Note: the PDK is modified. The flow below ran on ASAP7 with modified .lib files, in which the cells' delays, pin capacitances and power were randomly rescaled. The results are therefore not those of the original ASAP7. The other PDK files (.lef, .gds, wire RC) are unchanged.

**src/rtl/control_unit.sv**
```systemverilog
// ID-stage decoder for the LW/SW/ADD/SUB/MUL subset; the registered Ctrl word is the ID/EX control register.
// Optional CTRL_ILLEGAL_FLAG_EN drives Ctrl[15] high for illegal encodings; when it is undefined, Ctrl[15] is always 0.
module control_unit #(
  parameter logic [5:0] OP_LW    = 6'b000100,
  parameter logic [5:0] OP_SW    = 6'b000101,
  parameter logic [5:0] OP_RTYPE = 6'b000011,
  parameter logic [5:0] FN_ADD   = 6'b100000,
  parameter logic [5:0] FN_SUB   = 6'b100010,
  parameter logic [5:0] FN_MUL   = 6'b110010
) (
  input  logic        clk,
  input  logic        rst_n,
  input  logic [31:0] Instruction,
  output logic [23:0] Ctrl
);

  localparam logic [1:0] ALU_ADD = 2'b00;
  localparam logic [1:0] ALU_SUB = 2'b01;
  localparam logic [1:0] ALU_MUL = 2'b10;

  logic [5:0]  opcode;
  logic [5:0]  funct;
  logic [4:0]  rs;
  logic [4:0]  rt;
  logic [4:0]  rd;
  logic [4:0]  dest;

  logic        reg_write;
  logic        mem_to_reg;
  logic        mem_write;
  logic        mem_read;
  logic        alu_src;
  logic [1:0]  alu_op;
  logic        reg_dst;
  logic        illegal;
  logic        ill_bit;
  logic [23:0] ctrl_next;
  logic        unused_ok;

  assign opcode = Instruction[31:26];
  assign rs     = Instruction[25:21];
  assign rt     = Instruction[20:16];
  assign rd     = Instruction[15:11];
  assign funct  = Instruction[5:0];

  always_comb begin
    reg_write  = 1'b0;
    mem_to_reg = 1'b0;
    mem_write  = 1'b0;
    mem_read   = 1'b0;
    alu_src    = 1'b0;
    alu_op     = ALU_ADD;
    reg_dst    = 1'b0;
    illegal    = 1'b0;
    case (opcode)
      OP_LW: begin
        reg_write  = 1'b1;
        mem_to_reg = 1'b1;
        mem_read   = 1'b1;
        alu_src    = 1'b1;
      end
      OP_SW: begin
        mem_write = 1'b1;
        alu_src   = 1'b1;
      end
      OP_RTYPE: begin
        case (funct)
          FN_ADD: begin
            reg_write = 1'b1;
            reg_dst   = 1'b1;
            alu_op    = ALU_ADD;
          end
          FN_SUB: begin
            reg_write = 1'b1;
            reg_dst   = 1'b1;
            alu_op    = ALU_SUB;
          end
          FN_MUL: begin
            reg_write = 1'b1;
            reg_dst   = 1'b1;
            alu_op    = ALU_MUL;
          end
          default: illegal = 1'b1;
        endcase
      end
      default: illegal = 1'b1;
    endcase
  end

  // Illegal encodings keep all write/enable bits low, so they flow down the pipe as a NOP.
  assign dest = reg_dst ? rd : rt;

`ifdef CTRL_ILLEGAL_FLAG_EN
  assign ill_bit   = illegal;
  assign unused_ok = ^Instruction[10:6];
`else
  assign ill_bit   = 1'b0;
  assign unused_ok = ^{Instruction[10:6], illegal};
`endif

  assign ctrl_next = {reg_write, mem_to_reg, mem_write, mem_read, alu_src,
                      alu_op, reg_dst, ill_bit, dest, rs, rt};

  always_ff @(posedge clk or negedge rst_n) begin
    if (!rst_n) Ctrl <= 24'h000000;
    else        Ctrl <= ctrl_next;
  end

endmodule

```
**config.mk**
```make
export PLATFORM = asap7
export DESIGN_NAME = control_unit
export DESIGN_NICKNAME = d
export VERILOG_FILES = /design/src/rtl/control_unit.sv
export SDC_FILE = /design/constraint.sdc
export NUM_CORES = 1
export LEC_CHECK = 0
export BC_NLDM_LIB_FILES = /design/modified/asap7sc7p5t_AO_RVT_FF_nldm_211120.lib /design/modified/asap7sc7p5t_INVBUF_RVT_FF_nldm_220122.lib /design/modified/asap7sc7p5t_OA_RVT_FF_nldm_211120.lib /design/modified/asap7sc7p5t_SIMPLE_RVT_FF_nldm_211120.lib /design/modified/asap7sc7p5t_SEQ_RVT_FF_nldm_220123.lib
export BUFFER_PORTS_ARGS = -buffer_cell BUFx2_ASAP7_75t_R
export CORE_MARGIN = 1.2
export CORE_UTILIZATION = 40
export CORNER = BC
export CTS_BUF_LIST = BUFx4_ASAP7_75t_R
export CTS_CLUSTER_SIZE = 14
export DETAILED_ROUTE_END_ITERATION = 7
export PLACE_DENSITY = 0.73
export SETUP_SLACK_MARGIN = 10.0
export SLEW_MARGIN = 0
export SYNTH_ARGS = -nofsm -noshare
export SYNTH_HDL_FRONTEND = slang
export SYNTH_SLANG_ARGS = --single-unit
```
**constraint.sdc**
```tcl
# times in ps, capacitances in fF
create_clock -name clk -period 320 [get_ports clk]
set_clock_uncertainty 20 [all_clocks]
set_input_delay 16 -clock clk [delete_from_list [all_inputs] [get_ports clk]]
set_output_delay 16 -clock clk [all_outputs]
set_load 5 [all_outputs]
```
**asap7_excerpts/config.mk**
```make
# Excerpt of asap7/config.mk
# The design's config.mk overrides what is set with ?=.
export DONT_USE_CELLS          = *x1p*_ASAP7* *xp*_ASAP7*
export DONT_USE_CELLS          += SDF* ICG*
export IO_PLACER_H             ?= M4
export IO_PLACER_V             ?= M5
export MIN_ROUTING_LAYER       ?= M2
export MIN_CLK_ROUTING_LAYER   ?= M4
export MAX_ROUTING_LAYER       ?= M7
```
**asap7_excerpts/tech.lef**
```lef
# Excerpt of asap7/lef/asap7_tech_1x_201209.lef
LAYER M1
  TYPE ROUTING ;
  DIRECTION VERTICAL ;
  PITCH 0.036 ;
  WIDTH 0.018 ;
END M1
LAYER M2
  TYPE ROUTING ;
  DIRECTION HORIZONTAL ;
  WIDTH 0.018 ;
  PITCH 0.045 0.036 ;
END M2
LAYER M3
  TYPE ROUTING ;
  DIRECTION VERTICAL ;
  PITCH 0.036 ;
  WIDTH 0.018 ;
END M3
LAYER M4
  TYPE ROUTING ;
  DIRECTION HORIZONTAL ;
  PITCH 0.048 ;
  WIDTH 0.024 ;
END M4
LAYER M5
  TYPE ROUTING ;
  DIRECTION VERTICAL ;
  PITCH 0.048 ;
  WIDTH 0.024 ;
END M5
LAYER M6
  TYPE ROUTING ;
  DIRECTION HORIZONTAL ;
  PITCH 0.064 ;
  WIDTH 0.032 ;
END M6
LAYER M7
  TYPE ROUTING ;
  DIRECTION VERTICAL ;
  PITCH 0.064 ;
  WIDTH 0.032 ;
  TYPE ROUTING ;
  DIRECTION VERTICAL ;
END M7
# Excerpt of asap7/lef/asap7sc7p5t_28_R_1x_220121a.lef
SITE asap7sc7p5t
  CLASS CORE ;
  SIZE 0.054 BY 0.270 ;
END asap7sc7p5t
```
**asap7_excerpts/setRC.tcl**
```tcl
# Excerpt of asap7/setRC.tcl
# Resistance in kohm and capacitance in fF, per um of wire. Final timing uses extracted values instead.
set_layer_rc -layer M2 -resistance 4.62311E-02 -capacitance 1.84542E-01
set_layer_rc -layer M3 -resistance 3.63251E-02 -capacitance 1.53955E-01
set_layer_rc -layer M4 -resistance 2.03083E-02 -capacitance 1.89434E-01
set_layer_rc -layer M5 -resistance 1.93005E-02 -capacitance 1.71593E-01
set_layer_rc -layer M6 -resistance 1.18619E-02 -capacitance 1.76146E-01
set_layer_rc -layer M7 -resistance 1.25311E-02 -capacitance 1.47030E-01
set_wire_rc -signal -resistance 3.23151E-02 -capacitance 1.73323E-01
set_wire_rc -clock -resistance 5.13971E-02 -capacitance 1.44549E-01
```
**asap7_excerpts/modified/cells.lib**
```liberty
/* Modified .lib (not the original ASAP7 values) */
/* An excerpt, not the whole library; the values are the modified ones that the flow read. It holds,
   for a selection of cell families, the type with the most total area after synthesis of run 1. It
   also covers part of the worst setup path after synthesis of run 1. Some of that path's arcs have
   their delay table, with only the index points near the path's slews and loads. Further tables are
   examples, with their first few index points only. All files have the units and conditions of the
   first. Other cells, attributes and tables are omitted. */
/* /design/modified/asap7sc7p5t_INVBUF_RVT_FF_nldm_220122.lib (modified) */
library (asap7sc7p5t_INVBUF_RVT_FF_nldm_211120) {
  delay_model : table_lookup;
  capacitive_load_unit (1,ff);
  leakage_power_unit : "1pW";
  time_unit : "1ps";
  voltage_unit : "1V";
  nom_voltage : 0.77;
  lu_table_template (delay_template_7x7_x1) {
    variable_1 : input_net_transition;
    variable_2 : total_output_net_capacitance;
  }
  power_lut_template (power_template_7x7_x1) {
    variable_1 : input_transition_time;
    variable_2 : total_output_net_capacitance;
  }
  cell (BUFx2_ASAP7_75t_R) {
    area : 0.0729;
    leakage_power () {
      value : 33.0519;
    }
    pin (Y) {
      direction : output;
      function : "A";
    }
    pin (A) {
      direction : input;
      capacitance : 0.652057;
      rise_capacitance : 0.652057;
      fall_capacitance : 0.651678;
    }
  }
  cell (BUFx6f_ASAP7_75t_R) {
    area : 0.1458;
    pin (Y) {
      direction : output;
      function : "A";
      timing () {
        related_pin : "A";
        timing_sense : positive_unate;
        timing_type : combinational;
        cell_fall (delay_template_7x7_x1) {
          index_1 ("20, 40");
          index_2 ("2.88, 5.76, 11.52");
          values ( \
            "28.4422, 31.2865, 35.9754", \
            "36.0786, 39.0807, 43.987" \
          );
        }
      }
    }
    pin (A) {
      direction : input;
      capacitance : 1.50647;
      rise_capacitance : 1.50647;
      fall_capacitance : 1.50247;
    }
  }
  cell (INVx1_ASAP7_75t_R) {
    area : 0.04374;
    leakage_power () {
      value : 14.025;
    }
    pin (Y) {
      direction : output;
      function : "!A";
      timing () {
        related_pin : "A";
        timing_sense : negative_unate;
        timing_type : combinational;
        cell_rise (delay_template_7x7_x1) {
          index_1 ("5, 10, 20");
          index_2 ("0.72, 1.44, 2.88");
          values ( \
            "5.35398, 7.38976, 11.3761", \
            "6.87759, 9.12331, 13.0917", \
            "9.03379, 12.0168, 16.7173" \
          );
        }
      }
      internal_power () {
        related_pin : "A";
        rise_power (power_template_7x7_x1) {
          index_1 ("5, 10, 20");
          index_2 ("0.72, 1.44, 2.88");
          values ( \
            "0.0827404, 0.085215, 0.0872454", \
            "0.0796648, 0.0811541, 0.0826614", \
            "0.0807391, 0.0813211, 0.0818066" \
          );
        }
      }
    }
    pin (A) {
      direction : input;
      capacitance : 0.840971;
      rise_capacitance : 0.840924;
      fall_capacitance : 0.840971;
    }
  }
}
/* /design/modified/asap7sc7p5t_OA_RVT_FF_nldm_211120.lib (modified) */
library (asap7sc7p5t_OA_RVT_FF_nldm_211120) {
  lu_table_template (delay_template_7x7_x1) {
    variable_1 : input_net_transition;
    variable_2 : total_output_net_capacitance;
  }
  cell (OAI21x1_ASAP7_75t_R) {
    area : 0.11664;
    leakage_power () {
      value : 52.1975;
    }
    pin (Y) {
      direction : output;
      function : "(!A1 * !A2) + (!B)";
      timing () {
        related_pin : "A1";
        timing_sense : negative_unate;
        timing_type : combinational;
        cell_rise (delay_template_7x7_x1) {
          index_1 ("5, 10");
          index_2 ("0.72, 1.44");
          values ( \
            "9.53012, 11.925", \
            "11.4119, 13.7692" \
          );
        }
      }
    }
    pin (A1) {
      direction : input;
      capacitance : 1.68533;
      rise_capacitance : 1.68533;
      fall_capacitance : 1.66589;
    }
    pin (A2) {
      direction : input;
      capacitance : 1.46733;
      rise_capacitance : 1.46555;
      fall_capacitance : 1.46733;
    }
    pin (B) {
      direction : input;
      capacitance : 1.87529;
      rise_capacitance : 1.87445;
      fall_capacitance : 1.87529;
    }
  }
}
/* /design/modified/asap7sc7p5t_SIMPLE_RVT_FF_nldm_211120.lib (modified) */
library (asap7sc7p5t_SIMPLE_RVT_FF_nldm_250407) {
  lu_table_template (delay_template_7x7) {
    variable_1 : input_net_transition;
    variable_2 : total_output_net_capacitance;
  }
  power_lut_template (power_template_7x7) {
    variable_1 : input_transition_time;
    variable_2 : total_output_net_capacitance;
  }
  cell (AND4x1_ASAP7_75t_R) {
    area : 0.10206;
    cell_leakage_power : 28.599;
    leakage_power () {
      value : 28.599;
    }
    pin (Y) {
      direction : output;
      function : "(A * B * C * D)";
      timing () {
        related_pin : "A";
        timing_sense : positive_unate;
        timing_type : combinational;
        cell_rise (delay_template_7x7) {
          index_1 ("5, 10");
          index_2 ("0.72, 1.44, 2.88");
          values ( \
            "30.6452, 35.2906, 43.0884", \
            "32.509, 37.1522, 44.9306" \
          );
        }
      }
    }
    pin (A) {
      direction : input;
      capacitance : 0.868019;
      rise_capacitance : 0.866432;
      fall_capacitance : 0.868019;
    }
    pin (B) {
      direction : input;
      capacitance : 0.810294;
      rise_capacitance : 0.810294;
      fall_capacitance : 0.796377;
    }
    pin (C) {
      direction : input;
      capacitance : 0.807987;
      rise_capacitance : 0.807987;
      fall_capacitance : 0.792834;
    }
    pin (D) {
      direction : input;
      capacitance : 0.831674;
      rise_capacitance : 0.831674;
      fall_capacitance : 0.815559;
    }
  }
  cell (NOR3x2_ASAP7_75t_R) {
    area : 0.2916;
    cell_leakage_power : 35.8801;
    leakage_power () {
      value : 35.8801;
    }
    pin (Y) {
      direction : output;
      function : "(!A * !B * !C)";
      timing () {
        related_pin : "A";
        timing_sense : negative_unate;
        timing_type : combinational;
        cell_rise (delay_template_7x7) {
          index_1 ("10, 20");
          index_2 ("2.88, 5.76, 11.52");
          values ( \
            "18.927, 26.2277, 40.4788", \
            "23.2976, 31.5928, 45.9074" \
          );
        }
      }
    }
    pin (A) {
      direction : input;
      capacitance : 3.36455;
      rise_capacitance : 3.36455;
      fall_capacitance : 3.35234;
    }
    pin (B) {
      direction : input;
      capacitance : 3.28911;
      rise_capacitance : 3.1741;
      fall_capacitance : 3.28911;
    }
    pin (C) {
      direction : input;
      capacitance : 3.05298;
      rise_capacitance : 2.92891;
      fall_capacitance : 3.05298;
    }
  }
  cell (OR2x2_ASAP7_75t_R) {
    area : 0.08748;
    pin (Y) {
      direction : output;
      function : "(A) + (B)";
      timing () {
        related_pin : "B";
        timing_sense : positive_unate;
        timing_type : combinational;
        cell_rise (delay_template_7x7) {
          index_1 ("40, 80, 160");
          index_2 ("1.44, 2.88, 5.76");
          values ( \
            "37.5119, 41.6745, 48.9656", \
            "46.3124, 50.672, 58.0865", \
            "57.5715, 62.4028, 70.1335" \
          );
        }
      }
    }
    pin (A) {
      direction : input;
      capacitance : 0.57986;
      rise_capacitance : 0.567126;
      fall_capacitance : 0.57986;
    }
    pin (B) {
      direction : input;
      capacitance : 0.577762;
      rise_capacitance : 0.577762;
      fall_capacitance : 0.577186;
    }
  }
  cell (OR3x1_ASAP7_75t_R) {
    area : 0.08748;
    pin (Y) {
      direction : output;
      function : "(A) + (B) + (C)";
      timing () {
        related_pin : "C";
        timing_sense : positive_unate;
        timing_type : combinational;
        cell_fall (delay_template_7x7) {
          index_1 ("5, 10");
          index_2 ("1.44, 2.88");
          values ( \
            "38.6053, 45.9739", \
            "40.1336, 47.5003" \
          );
        }
      }
    }
    pin (A) {
      direction : input;
      capacitance : 0.660232;
      rise_capacitance : 0.660232;
      fall_capacitance : 0.658992;
    }
    pin (B) {
      direction : input;
      capacitance : 0.619319;
      rise_capacitance : 0.607475;
      fall_capacitance : 0.619319;
    }
    pin (C) {
      direction : input;
      capacitance : 0.652731;
      rise_capacitance : 0.639495;
      fall_capacitance : 0.652731;
    }
  }
  cell (OR4x1_ASAP7_75t_R) {
    area : 0.10206;
    cell_leakage_power : 34.145;
    leakage_power () {
      value : 34.145;
    }
    pin (Y) {
      direction : output;
      function : "(A) + (B) + (C) + (D)";
      timing () {
        related_pin : "D";
        timing_sense : positive_unate;
        timing_type : combinational;
        cell_fall (delay_template_7x7) {
          index_1 ("20, 40");
          index_2 ("1.44, 2.88");
          values ( \
            "53.0454, 61.1795", \
            "57.2628, 65.5142" \
          );
        }
      }
      internal_power () {
        related_pin : "D";
        rise_power (power_template_7x7) {
          index_1 ("5, 10");
          index_2 ("0.72, 1.44, 2.88");
          values ( \
            "0.168636, 0.174126, 0.17914", \
            "0.167175, 0.172756, 0.177371" \
          );
        }
      }
    }
    pin (A) {
      direction : input;
      capacitance : 0.663499;
      rise_capacitance : 0.663499;
      fall_capacitance : 0.661934;
    }
    pin (B) {
      direction : input;
      capacitance : 0.619781;
      rise_capacitance : 0.608165;
      fall_capacitance : 0.619781;
    }
    pin (C) {
      direction : input;
      capacitance : 0.618457;
      rise_capacitance : 0.605663;
      fall_capacitance : 0.618457;
    }
    pin (D) {
      direction : input;
      capacitance : 0.636747;
      rise_capacitance : 0.622837;
      fall_capacitance : 0.636747;
    }
  }
  cell (TIEHIx1_ASAP7_75t_R) {
    area : 0.04374;
    cell_leakage_power : 0.432423;
    leakage_power () {
      value : 0.432423;
    }
    pin (H) {
      direction : output;
      function : "1";
    }
  }
}
/* /design/modified/asap7sc7p5t_SEQ_RVT_FF_nldm_220123.lib (modified) */
library (asap7sc7p5t_SEQ_RVT_FF_nldm_220123) {
  lu_table_template (delay_template_7x7) {
    variable_1 : input_net_transition;
    variable_2 : total_output_net_capacitance;
  }
  power_lut_template (passive_power_template_7x1) {
    variable_1 : input_transition_time;
  }
  cell (DFFASRHQNx1_ASAP7_75t_R) {
    area : 0.37908;
    leakage_power () {
      value : 127.75;
    }
    pin (QN) {
      direction : output;
      function : "IQN";
      timing () {
        related_pin : "CLK";
        timing_sense : non_unate;
        timing_type : rising_edge;
        cell_rise (delay_template_7x7) {
          index_1 ("5, 10, 20");
          index_2 ("0.72, 1.44");
          values ( \
            "56.5242, 61.928", \
            "58.8423, 64.2615", \
            "62.9852, 68.4051" \
          );
        }
      }
    }
    pin (CLK) {
      direction : input;
      capacitance : 0.477994;
      rise_capacitance : 0.477994;
      fall_capacitance : 0.47781;
      internal_power () {
        when : "(!D * !RESETN * !SETN * !QN)";
        rise_power (passive_power_template_7x1) {
          index_1 ("5, 10");
          values ( \
            "0.257565, 0.253838" \
          );
        }
      }
    }
    pin (D) {
      direction : input;
      capacitance : 0.592258;
      rise_capacitance : 0.592258;
      fall_capacitance : 0.589485;
    }
    pin (RESETN) {
      direction : input;
      capacitance : 0.762764;
      rise_capacitance : 0.762764;
      fall_capacitance : 0.760288;
    }
    pin (SETN) {
      direction : input;
      capacitance : 1.10624;
      rise_capacitance : 1.104;
      fall_capacitance : 1.10624;
    }
    ff (IQN,IQNN) {
      clear : "!SETN";
      clocked_on : "CLK";
      next_state : "!D";
      preset : "!RESETN";
    }
  }
}
```
(results with the modified .lib)
* After elaboration in Yosys (flattened, before gate mapping) *
Cells that the tools add are included.
Widths: inputs -> output; s select.

storage, ports and cells
  register bits after elaboration = 23
  input port bits = 34
  output and inout bits = 24

operators by class
  eq/ne operators = 6
  multiplexer cells = 9
  reductions and logical operators = 2

operators with widths
  operator            number
  $eq 6x6->1 const B  3
  $eq 6x3->1 const B  2
  $eq 6x2->1 const B  1
  $mux 1              5
  $mux 5              1
  $pmux 2 s2          1
  $reduce_or 3->1     1
  $mux 2              1
  $pmux 1 s2          1
  $reduce_or 2->1     1

* Longest topological paths before layout *
Gate-level depths: netlist of run 1.

  word-level depth = 5
  mapped depth = 5
  mapped depth without buffers = 4

* Worst setup path after synthesis of run 1 *
OpenSTA, ideal clock, no wires.

  path type = input to register
  start point = in Instruction[31]
  end point = reg Ctrl[23]
  library setup time = 23.2 ps
  arrival time = 218.9 ps
  data required time = 276.8 ps
  slack = 57.9 ps
  stages on the path = 5
  cell sequence = OR3x1 > OR4x1 > BUFx6f > NOR3x2 > OR2x2

between the ends
  longest elaborated chain between the ends = 2
  elaborated cells on any way between the ends = 3

RTL lines
  item                                      line  text
  start, declared                           13    input logic [31:0] Instruction,
  $eq 6x2->1 or $eq 6x3->1 (tied branches)  55    case (opcode)
  $pmux 1 s2 *                              55
  named net reg_write                       28    logic reg_write;
  end signal, assigned                      106   else Ctrl <= ctrl_next;
  end, declared                             14    output logic [23:0] Ctrl

The timed path passes the listed nets; every way through them passes the cells marked *.

* Worst setup path after layout of run 1 *
  start point = in Instruction[29]
  end point = reg Ctrl[13]

between the ends
  longest elaborated chain between the ends = 3

RTL lines
  item               line  text
  $eq 6x2->1         55
  $mux 1             55
  $mux 5             91    assign dest = reg_dst ? rd : rt;
  named net dest[3]  26    logic [4:0] dest;

The timed path passes the listed nets, and every way through them passes these cells.

* Cells and area after synthesis of run 1, for the excerpt's cell types *
instances and area
  cell             number  total area (µm²)
  DFFASRHQNx1      22      8.340
  INVx1            41      1.793
  OR4x1            8       0.816
  OAI21x1          5       0.583
  NOR3x2           1       0.292
  BUFx2            3       0.219
  AND4x1           2       0.204
  OR3x1            2       0.175
  BUFx6f           1       0.146
  OR2x2            1       0.087
  TIEHIx1          1       0.044
  other types (3)  4       0.306
  total            91      13.005

* Slew, load and delay along the worst setup path after synthesis of run 1 *
OpenSTA, ideal clock, no wires.

start of the path
  path type = input to register
  arrival at the input port = 16.0 ps

arc by arc
  cell    arc   edges       input transition (ps)  fanout  load capacitance (fF)  arc delay (ps)
  OR3x1   C->Y  fall->fall  0.0                    2       1.48                   37.3
  OR4x1   D->Y  fall->fall  21.3                   1       1.50                   53.7
  BUFx6f  A->Y  fall->fall  24.3                   9       8.57                   35.3
  NOR3x2  A->Y  fall->rise  19.3                   6       7.91                   36.6
  OR2x2   B->Y  rise->rise  63.5                   1       0.59                   40.2

at the end point
  arrival time = 218.9 ps
  data required time = 276.8 ps
  slack = 57.9 ps

(results with the modified .lib)
==> results.yml, run 1 <==
synthesis:
  yosysTopAreaCellShare: 0.641
  yosys.area.top_type: "DFFASRHQNx1"
  ys_seq_area_frac: 0.641
  syn_inst: 91
  ys_seq_elements: 22
  yosys.cell_count.top_type: "INVx1"
  ys_warn_count: 1
  netlist_area_um2: 13.0
  synth.avg_cell_area_um2: 0.143
  synth-main-ff-cell: "DFFASRHQNx1"
  ys_top_cells_by_area: "DFFASRHQNx1, INVx1, OR4x1"
  synthArstFlopShare: 1.00
  netlist_top_cells_count: "INVx1, DFFASRHQNx1, OR4x1"
  synth.distinct_cells: 14
global_route:
  grt_use_total: 0.0632
  grt_overflow: 0
  grt_max_degree: 23
  grt_pass1_vias: 1362
  grt_pass1_wl_um: 540
final_layout:
  final_cells: 279
  fillers: 153
  diodes: 0
  drive_gt1_frac: 0.565
  area_growth_pct: 87.4
  nets: 275
  largest_reg_flops: 22
  reg.largest.list: "Ctrl x22"
  largest-register: "Ctrl"
route:
  vias_per_cell: 4.42
  top_layer_used: "M5"
  first_pass_iters: 3
  antenna_left: 0
  finalWirelength_um: 320
  wl_per_cell_um: 1.15
  dr_wl_m3_um: 173
  wl_m2_um: 93
  first_iter_violations: 3
  m4_length_um: 22
  drc: 0
  vias: 1232
timing:
  tns_ps: 0
  fin_crit_ps: 276
  slew_headroom: 0.656
  whs_ps: -0.215
  worst_pin_slew_ps: 110
  finalHoldViolCount: 3
  drv_slew: 0
  period_share: 0.862
  rsz0062_at_grt: "no"
  setup-violations-final: 0
  fmax_ghz: 3.62
clock_tree:
  cts_tree: "built"
  clockRootBuffer: "BUFx4"
  cts_buffers: 3
  ctsResizeCount: 0
  cts.clk_slew.worst_paths_ps: 28
  clockBufferDepth: 2
  h-tree-depth: 1
  cts_sinks: 22
die:
  die_w_um: 8.10
  io_pins: 58
  core_region_area_um2: 30.3
  die_h_um: 8.10
  row_count: 20
  fp.dieArea_um2: 65.6
  initial_core_util: 0.429
pwr:
  p_sw_mw: 0.0556
  p_int_mw: 0.0939
  p_sw_frac: 0.372
  combinationalPowerShare: 0.295
  seq_power_share: 0.406
  clkPwrFrac: 0.299
  p_total_mw: 0.149
  powerDensity_mw_per_mm2: 6130
  ir_drop_v: 0.00425
  p_leak_nw: 5.04
placement:
  placed_cells: 200
  gp_congestion: 0.466
  hpwl_um: 203
  portBuffers: 51
worst_setup_path:
  critPathMaxFanout: 9
  required_ps: 352
  path_class: "input port to register"
  cp-end-kind: "register"
  arrival_ps: 308
  cp-start-kind: "input port"
  startpoint: "Instruction[29]"
job:
  max_cap_violations: 0
status:
  violations: "hold timing"
  status: "finished with violations"
min_path:
  min_path_type: "input port to async pin"
[worst max-delay path by stage]
stage / end / slack [ps] / cells past startpoint
after floorplan: Ctrl[23]$_DFF_PN0_ / 58 / 5
after detailed placement: Ctrl[11]$_DFF_PN0_ / 20 / 5
after global routing: Ctrl[13]$_DFF_PN0_ / 41 / 7
after global placement: Ctrl[11]$_DFF_PN0_ / 21 / 5
final: Ctrl[13]$_DFF_PN0_ / 44 / 7
after CTS: Ctrl[11]$_DFF_PN0_ / 49 / 7
[what timing repair did]
| action | in CTS | in global routing |
|---|---|---|
| hold buffers | 76 | 0 |
| endpoints found under the hold margin | 44 | 0 |
| endpoints found under the setup margin | 0 | 0 |
| setup buffers | 0 | 0 |
[layer usage]
metal	up-vias	GRT usage
M5	0	0.0441
M7	-	0
M1	527	-
M6	0	0
M3	66	0.152
M2	608	0.0934
M4	31	0.0172
[per-stage QoR]
step / hold slack (ps) / utilization / worst slack (ps) / instance area, µm²
floorplan: -29.9 / - / 57.9 / 13.9
global placement: 0.237 / 0.611 / 21.3 / 18.5
detailed placement: 0.332 / 0.611 / 19.6 / 18.5
CTS: 0.396 / 0.804 / 48.5 / 24.4
global route: 5.12 / 0.804 / 41.4 / 24.4
finish: -0.215 / 0.804 / 44.1 / 24.4
[cells by family (layout without fill, tap and decap cells)]
family | after synthesis | in the layout | share of synthesized area
buffers and inverters | 45 | 172 | 0.166
other | 2 | 23 | 0.00673
AND/OR/NAND/NOR | 17 | 17 | 0.141
AO/OA/AOI/OAI | 5 | 5 | 0.0448
flip-flops | 22 | 22 | 0.641
[area by class of cell]
type | instances | area [µm²] | area share
flip-flops and latches | 22 | 8.34 | 0.342
well taps | 40 | 1.17 | 0.0478
tie cells | 23 | 1.01 | 0.0413
inverters | 41 | 1.79 | 0.0736
multi-input cells | 22 | 2.42 | 0.0993
repair buffers | 128 | 9.35 | 0.383
clock buffers | 3 | 0.306 | 0.0126
[critical path: stages]
cell and delay, ps:
BUFx2 19, BUFx2 24, OR3x1 38, OR4x1 92
OR4x1 78, OAI21x1 12, BUFx2 27
[cells in the final DEF, fill, tap and decap left out]
cell         instances
BUFx2              127
INVx1               41
DFFASRHQNx1         22
TIEHIx1             22
OR4x1                8
OAI21x1              5
BUFx4                3
OR3x1                2
AND2x2               2
AND4x1               2
AND3x1               1
NOR3x2               1
OR2x2                1
TIELOx1              1
BUFx3                1
[power by group through the flow]
| stage | Combinational (mW) | Clock (mW) | Sequential, mW |
|---|---|---|---|
| finish | 0.0441 | 0.0447 | 0.0607 |
| global route | 0.0467 | 0.0469 | 0.0609 |
| CTS | 0.0433 | 0.0443 | 0.0607 |
| detailed placement | 0.0284 | 0 | 0.0624 |
| global placement | 0.0281 | 0 | 0.0624 |
| floorplan | 0.0156 | 0 | 0.0623 |
Power figures use the tool's default switching activity.
==> inputs of run 2 (changes only) <==
ABC_AREA = 1   (was not set)
PLACE_DENSITY = 0.72   (was 0.73)
SETUP_SLACK_MARGIN = 40.0   (was 10.0)
(results with the modified .lib)
==> results.yml, run 2 <==
worst_setup_path:
  arrival_ps: 258
  path_class: "input port to register"
  cp-end-kind: "register"
  cp-start-kind: "input port"
  startpoint: "Instruction[26]"
  critPathMaxFanout: 7
  required_ps: 352
synthesis:
  ys_seq_elements: 22
  netlist_top_cells_count: "INVx1, DFFASRHQNx1, AOI21x1"
  netlist_area_um2: 14.3
  ys_seq_area_frac: 0.582
  ys_top_cells_by_area: "DFFASRHQNx1, INVx1, AOI211x1"
  synthArstFlopShare: 1.00
  yosys.cell_count.top_type: "INVx1"
  syn_inst: 92
  yosys.area.top_type: "DFFASRHQNx1"
  synth.distinct_cells: 22
  synth-main-ff-cell: "DFFASRHQNx1"
  yosysTopAreaCellShare: 0.582
  ys_warn_count: 1
  synth.avg_cell_area_um2: 0.156
placement:
  portBuffers: 51
  placed_cells: 204
  hpwl_um: 216
  gp_congestion: 0.530
  placed_cell_area_um2: 20.0
timing:
  drv_slew: 0
  period_share: 0.706
  fin_crit_ps: 226
  setup-violations-final: 0
  slew_headroom: 0.648
  worst_pin_slew_ps: 113
  rsz0062_at_grt: "no"
  fmax_ghz: 4.43
  finalHoldViolCount: 0
  tns_ps: 0
clock_tree:
  cts.clk_slew.worst_paths_ps: 28
  cts_sinks: 22
  clockRootBuffer: "BUFx4"
  clockBufferDepth: 2
  cts_tree: "built"
  cts_buffers: 3
  cts_setup_buffers: 0
  h-tree-depth: 1
min_path:
  min_path_type: "input port to register"
  min_delay_worst_endpoint: "Ctrl[16]$_DFF_PN0_"
  min_from: "Instruction[27]"
  whs_path_depth: 4
die:
  fp.dieArea_um2: 70.3
  initial_core_util: 0.425
  io_pins: 58
  die_w_um: 8.38
  row_count: 21
  die_h_um: 8.38
  core_region_area_um2: 33.7
global_route:
  grt_pass1_vias: 1379
  grt_max_degree: 23
  grt_pass1_wl_um: 562
  grt_overflow: 0
  grt_use_total: 0.0630
final_layout:
  reg.largest.list: "Ctrl x22"
  largest_reg_flops: 22
  mostFrequentLayoutCell: "BUFx2"
  area_growth_pct: 84.1
  mostFrequentLayoutCells: "BUFx2, INVx1, DFFASRHQNx1, TIEHIx1, AOI21x1"
  largest-register: "Ctrl"
  fin_area_um2: 26.4
  final_cells: 290
  post-route-util: 0.783
  drive_gt1_frac: 0.605
  nets: 283
  diodes: 0
route:
  vias_per_cell: 4.35
  wl_per_cell_um: 1.13
  first_iter_violations: 42
  antenna_left: 0
  finalWirelength_um: 328
  drc: 0
  vias: 1261
  first_pass_iters: 3
job:
  max_cap_violations: 0
pwr:
  powerDensity_mw_per_mm2: 5900
  p_leak_nw: 5.30
  ir_drop_v: 0.00189
status:
  status: "complete, no violations"
run 2: how the worst max path moves through the flow:
stage | to | cells past startpoint | slack [ps]
floorplan | Ctrl[10]$_DFF_PN0_ | 6 | 140
global placement | Ctrl[11]$_DFF_PN0_ | 7 | 108
detailed placement | Ctrl[12]$_DFF_PN0_ | 7 | 107
CTS | Ctrl[20] | 2 | 96
global route | Ctrl[11]$_DFF_PN0_ | 10 | 84
finish | Ctrl[11]$_DFF_PN0_ | 10 | 94
run 2: timing repair:
item,CTS,global route
hold buffers,82,0
setup endpoints to repair,0,0
hold endpoints to repair,44,0
resized for setup,0,0
run 2: through the flow:
| stage | setup WS (ps) | hold WS, ps | power (mW) |
|---|---|---|---|
| 2_1_floorplan | 140 | -29.9 | 0.0803 |
| 3_3_place_gp | 108 | 0.285 | 0.0948 |
| 3_5_place_dp | 107 | 0.319 | 0.0953 |
| 4_1_cts | 96.4 | 5.09 | 0.155 |
| 5_1_grt | 84.2 | 6.23 | 0.162 |
| 6_report | 94.0 | 5.92 | 0.156 |
run 2: cells by family after synthesis:
kind of cell           synth area share
buffers and inverters             0.131
flip-flops                        0.582
AND/OR/NAND/NOR                   0.163
AO/OA/AOI/OAI                     0.117
other                           0.00611
run 2: where the power goes:
| part | total (mW) | switching [mW] | internal [mW] |
|---|---|---|---|
| registers | 0.0607 | 0.00135 | 0.0593 |
| logic | 0.0485 | 0.0293 | 0.0192 |
| clock network | 0.0463 | 0.0297 | 0.0166 |
| total | 0.156 | 0.0604 | 0.0952 |
run 2: worst max-delay path, cell delays in order:
cell      delay, ps
BUFx2            19
BUFx2            24
BUFx2            27
INVx2            12
NOR3x2           26
NAND2x2          46
AOI211x1         16
BUFx2            36
AOI21x1          11
BUFx2            24
run 2: area by class of cell:
class                      count  area, µm²
sequential                    22       8.34
fill                         151       7.32
tap                           42       1.22
timing repair buffer         133       9.70
clock inverter                 1     0.0437
clock buffer                   3      0.306
tie                           23       1.01
multi-input combinational     28       4.01
inverter                      38       1.74
run 2: layer usage:
layer | up-vias | routed length (µm) | GRT usage
M4 | 29 | 29 | 0.0221
M5 | 0 | 33 | 0.0423
M6 | 0 | 0 | 0
M7 | - | 0 | 0
M1 | 546 | - | -
M3 | 64 | 167 | 0.142
M2 | 622 | 97 | 0.103
==> inputs of run 3 (changes only) <==
ABC_AREA = 0   (was 1)
PLACE_DENSITY = 0.76   (was 0.72)
clock period = 200 ps   (was 320 ps; I/O delays follow)
(results with the modified .lib)
==> results.yml, run 3 (synthesis gave the netlist of run 1 again) <==
timing:
  slew_headroom: 0.645
  finalWorstSetupSlack_ps: -15.6
  finalHoldViolCount: 1
  whs_ps: -0.145
  setup-violations-final: 23
  worst_pin_slew_ps: 114
  drv_slew: 0
  rsz0062_at_grt: "yes"
  fmax_ghz: 4.64
  fin_crit_ps: 216
  tns_ps: -207
  period_share: 1.08
clock_tree:
  cts_setup_buffers: 0
  clockBufferDepth: 2
  cts.clk_slew.worst_paths_ps: 29
  h-tree-depth: 1
  cts_tree: "built"
  cts_sinks: 22
  cts_buffers: 3
  clockRootBuffer: "BUFx4"
route:
  first_iter_violations: 10
  first_pass_iters: 2
  vias_per_cell: 4.70
  vias: 1330
  wl_per_cell_um: 1.37
  drc: 0
  finalWirelength_um: 389
  antenna_left: 0
die:
  core_region_area_um2: 30.3
  die_h_um: 8.10
  row_count: 20
  initial_core_util: 0.429
  die_w_um: 8.10
  io_pins: 58
  fp.dieArea_um2: 65.6
final_layout:
  nets: 278
  mostFrequentLayoutCells: "BUFx2, INVx1, BUFx6f, DFFASRHQNx1, TIEHIx1"
  largest_reg_flops: 22
  reg.largest.list: "Ctrl x22"
  mostFrequentLayoutCell: "BUFx2"
  area_growth_pct: 106
  diodes: 0
  fillers: 118
  largest-register: "Ctrl"
  multi_input_area_um2: 2.61
  drive_gt1_frac: 0.576
  regArea_um2: 8.34
min_path:
  min_from: "Instruction[4]"
  min_path_type: "input port to register"
  min_delay_worst_endpoint: "Ctrl[16]$_DFF_PN0_"
  whs_path_depth: 5
pwr:
  powerDensity_mw_per_mm2: 9630
  ir_drop_v: 0.00623
  p_leak_nw: 6.25
global_route:
  grt_use_total: 0.0758
  grt_max_degree: 23
  grt_overflow: 0
  grt_pass1_wl_um: 652
  grt_pass1_vias: 1525
worst_setup_path:
  required_ps: 170
  crit_path_cell_trace: "INVx1 > BUFx3"
  cp-end-kind: "output port"
  cp-start-kind: "register"
  slowest_delay_ps: 68
  crit_slowest_cell: "DFFASRHQNx1"
  path_class: "register to output port"
  critPathMaxFanout: 2
  crit_family: "flip-flops"
  arrival_ps: 186
  path_buf_inv: 2
placement:
  gp_congestion: 0.471
  hpwl_um: 217
  portBuffers: 51
job:
  max_cap_violations: 0
status:
  violations: "hold timing, setup timing"
  status: "finished with violations"
## run 3: per-layer routing
layer / track usage / wire (µm) / vias up / part of all wire
M7: 0 / 0 / - / 0
M6: 0 / 0 / 0 / 0
M5: 0.0435 / 29 / 0 / 0.075
M4: 0.0197 / 28 / 30 / 0.072
M3: 0.164 / 210 / 86 / 0.54
M2: 0.144 / 120 / 677 / 0.31
M1: - / - / 537 / -
## run 3: where the power goes
part	switching, mW	internal [mW]	total [mW]
combinational	0.0460	0.0395	0.0855
sequential	0.00227	0.0949	0.0972
clock	0.0491	0.0266	0.0757
## run 3: layout make-up
type / count / share of cell area
Multi-Input combinational cell: 23 / 0.0973
Tie cell: 23 / 0.0375
Inverter: 41 / 0.0679
Clock inverter: 1 / 0.00163
Clock buffer: 3 / 0.0114
Timing Repair Buffer: 130 / 0.430
Tap cell: 40 / 0.0435
Sequential cell: 22 / 0.311
## run 3: tightest hold or removal path, stage by stage
cell,delay (ps)
BUFx2,17
BUFx2,24
AND2x4,30
OR3x1,24
INVx1,6
## run 3: through the flow
stage / total power [mW] / std cells / worst slack (ps) / utilization / instance area, µm²
floorplan: 0.125 / 112 / -56.1 / - / 13.9
global placement: 0.146 / 203 / -89.4 / 0.622 / 18.9
detailed placement: 0.147 / 203 / -93.2 / 0.622 / 18.9
CTS: 0.253 / 283 / -14.3 / 0.875 / 26.5
global route: 0.267 / 283 / -19.7 / 0.885 / 26.8
finish: 0.258 / 283 / -15.6 / 0.885 / 26.8
## run 3: worst max-delay path by stage
stage,from,endpoint,slack [ps],depth (start not counted)
after floorplan,Instruction[31],Ctrl[23]$_DFF_PN0_,-56,5
after global placement,Instruction[31],Ctrl[10]$_DFF_PN0_,-89,5
after detailed placement,Instruction[31],Ctrl[12]$_DFF_PN0_,-93,5
after CTS,Ctrl[22]$_DFF_PN0_,Ctrl[20],-14,2
after global routing,Ctrl[22]$_DFF_PN0_,Ctrl[22],-20,2
final,Ctrl[22]$_DFF_PN0_,Ctrl[22],-16,2
## run 3: what timing repair did
| item | CTS | global route |
|---|---|---|
| cloned | 1 | 0 |
| pin swaps | 9 | 6 |
| hold buffers | 75 | 0 |
| hold endpoints to repair | 44 | 0 |
| setup endpoints to repair | 32 | 32 |
| resized for setup | 53 | 8 |
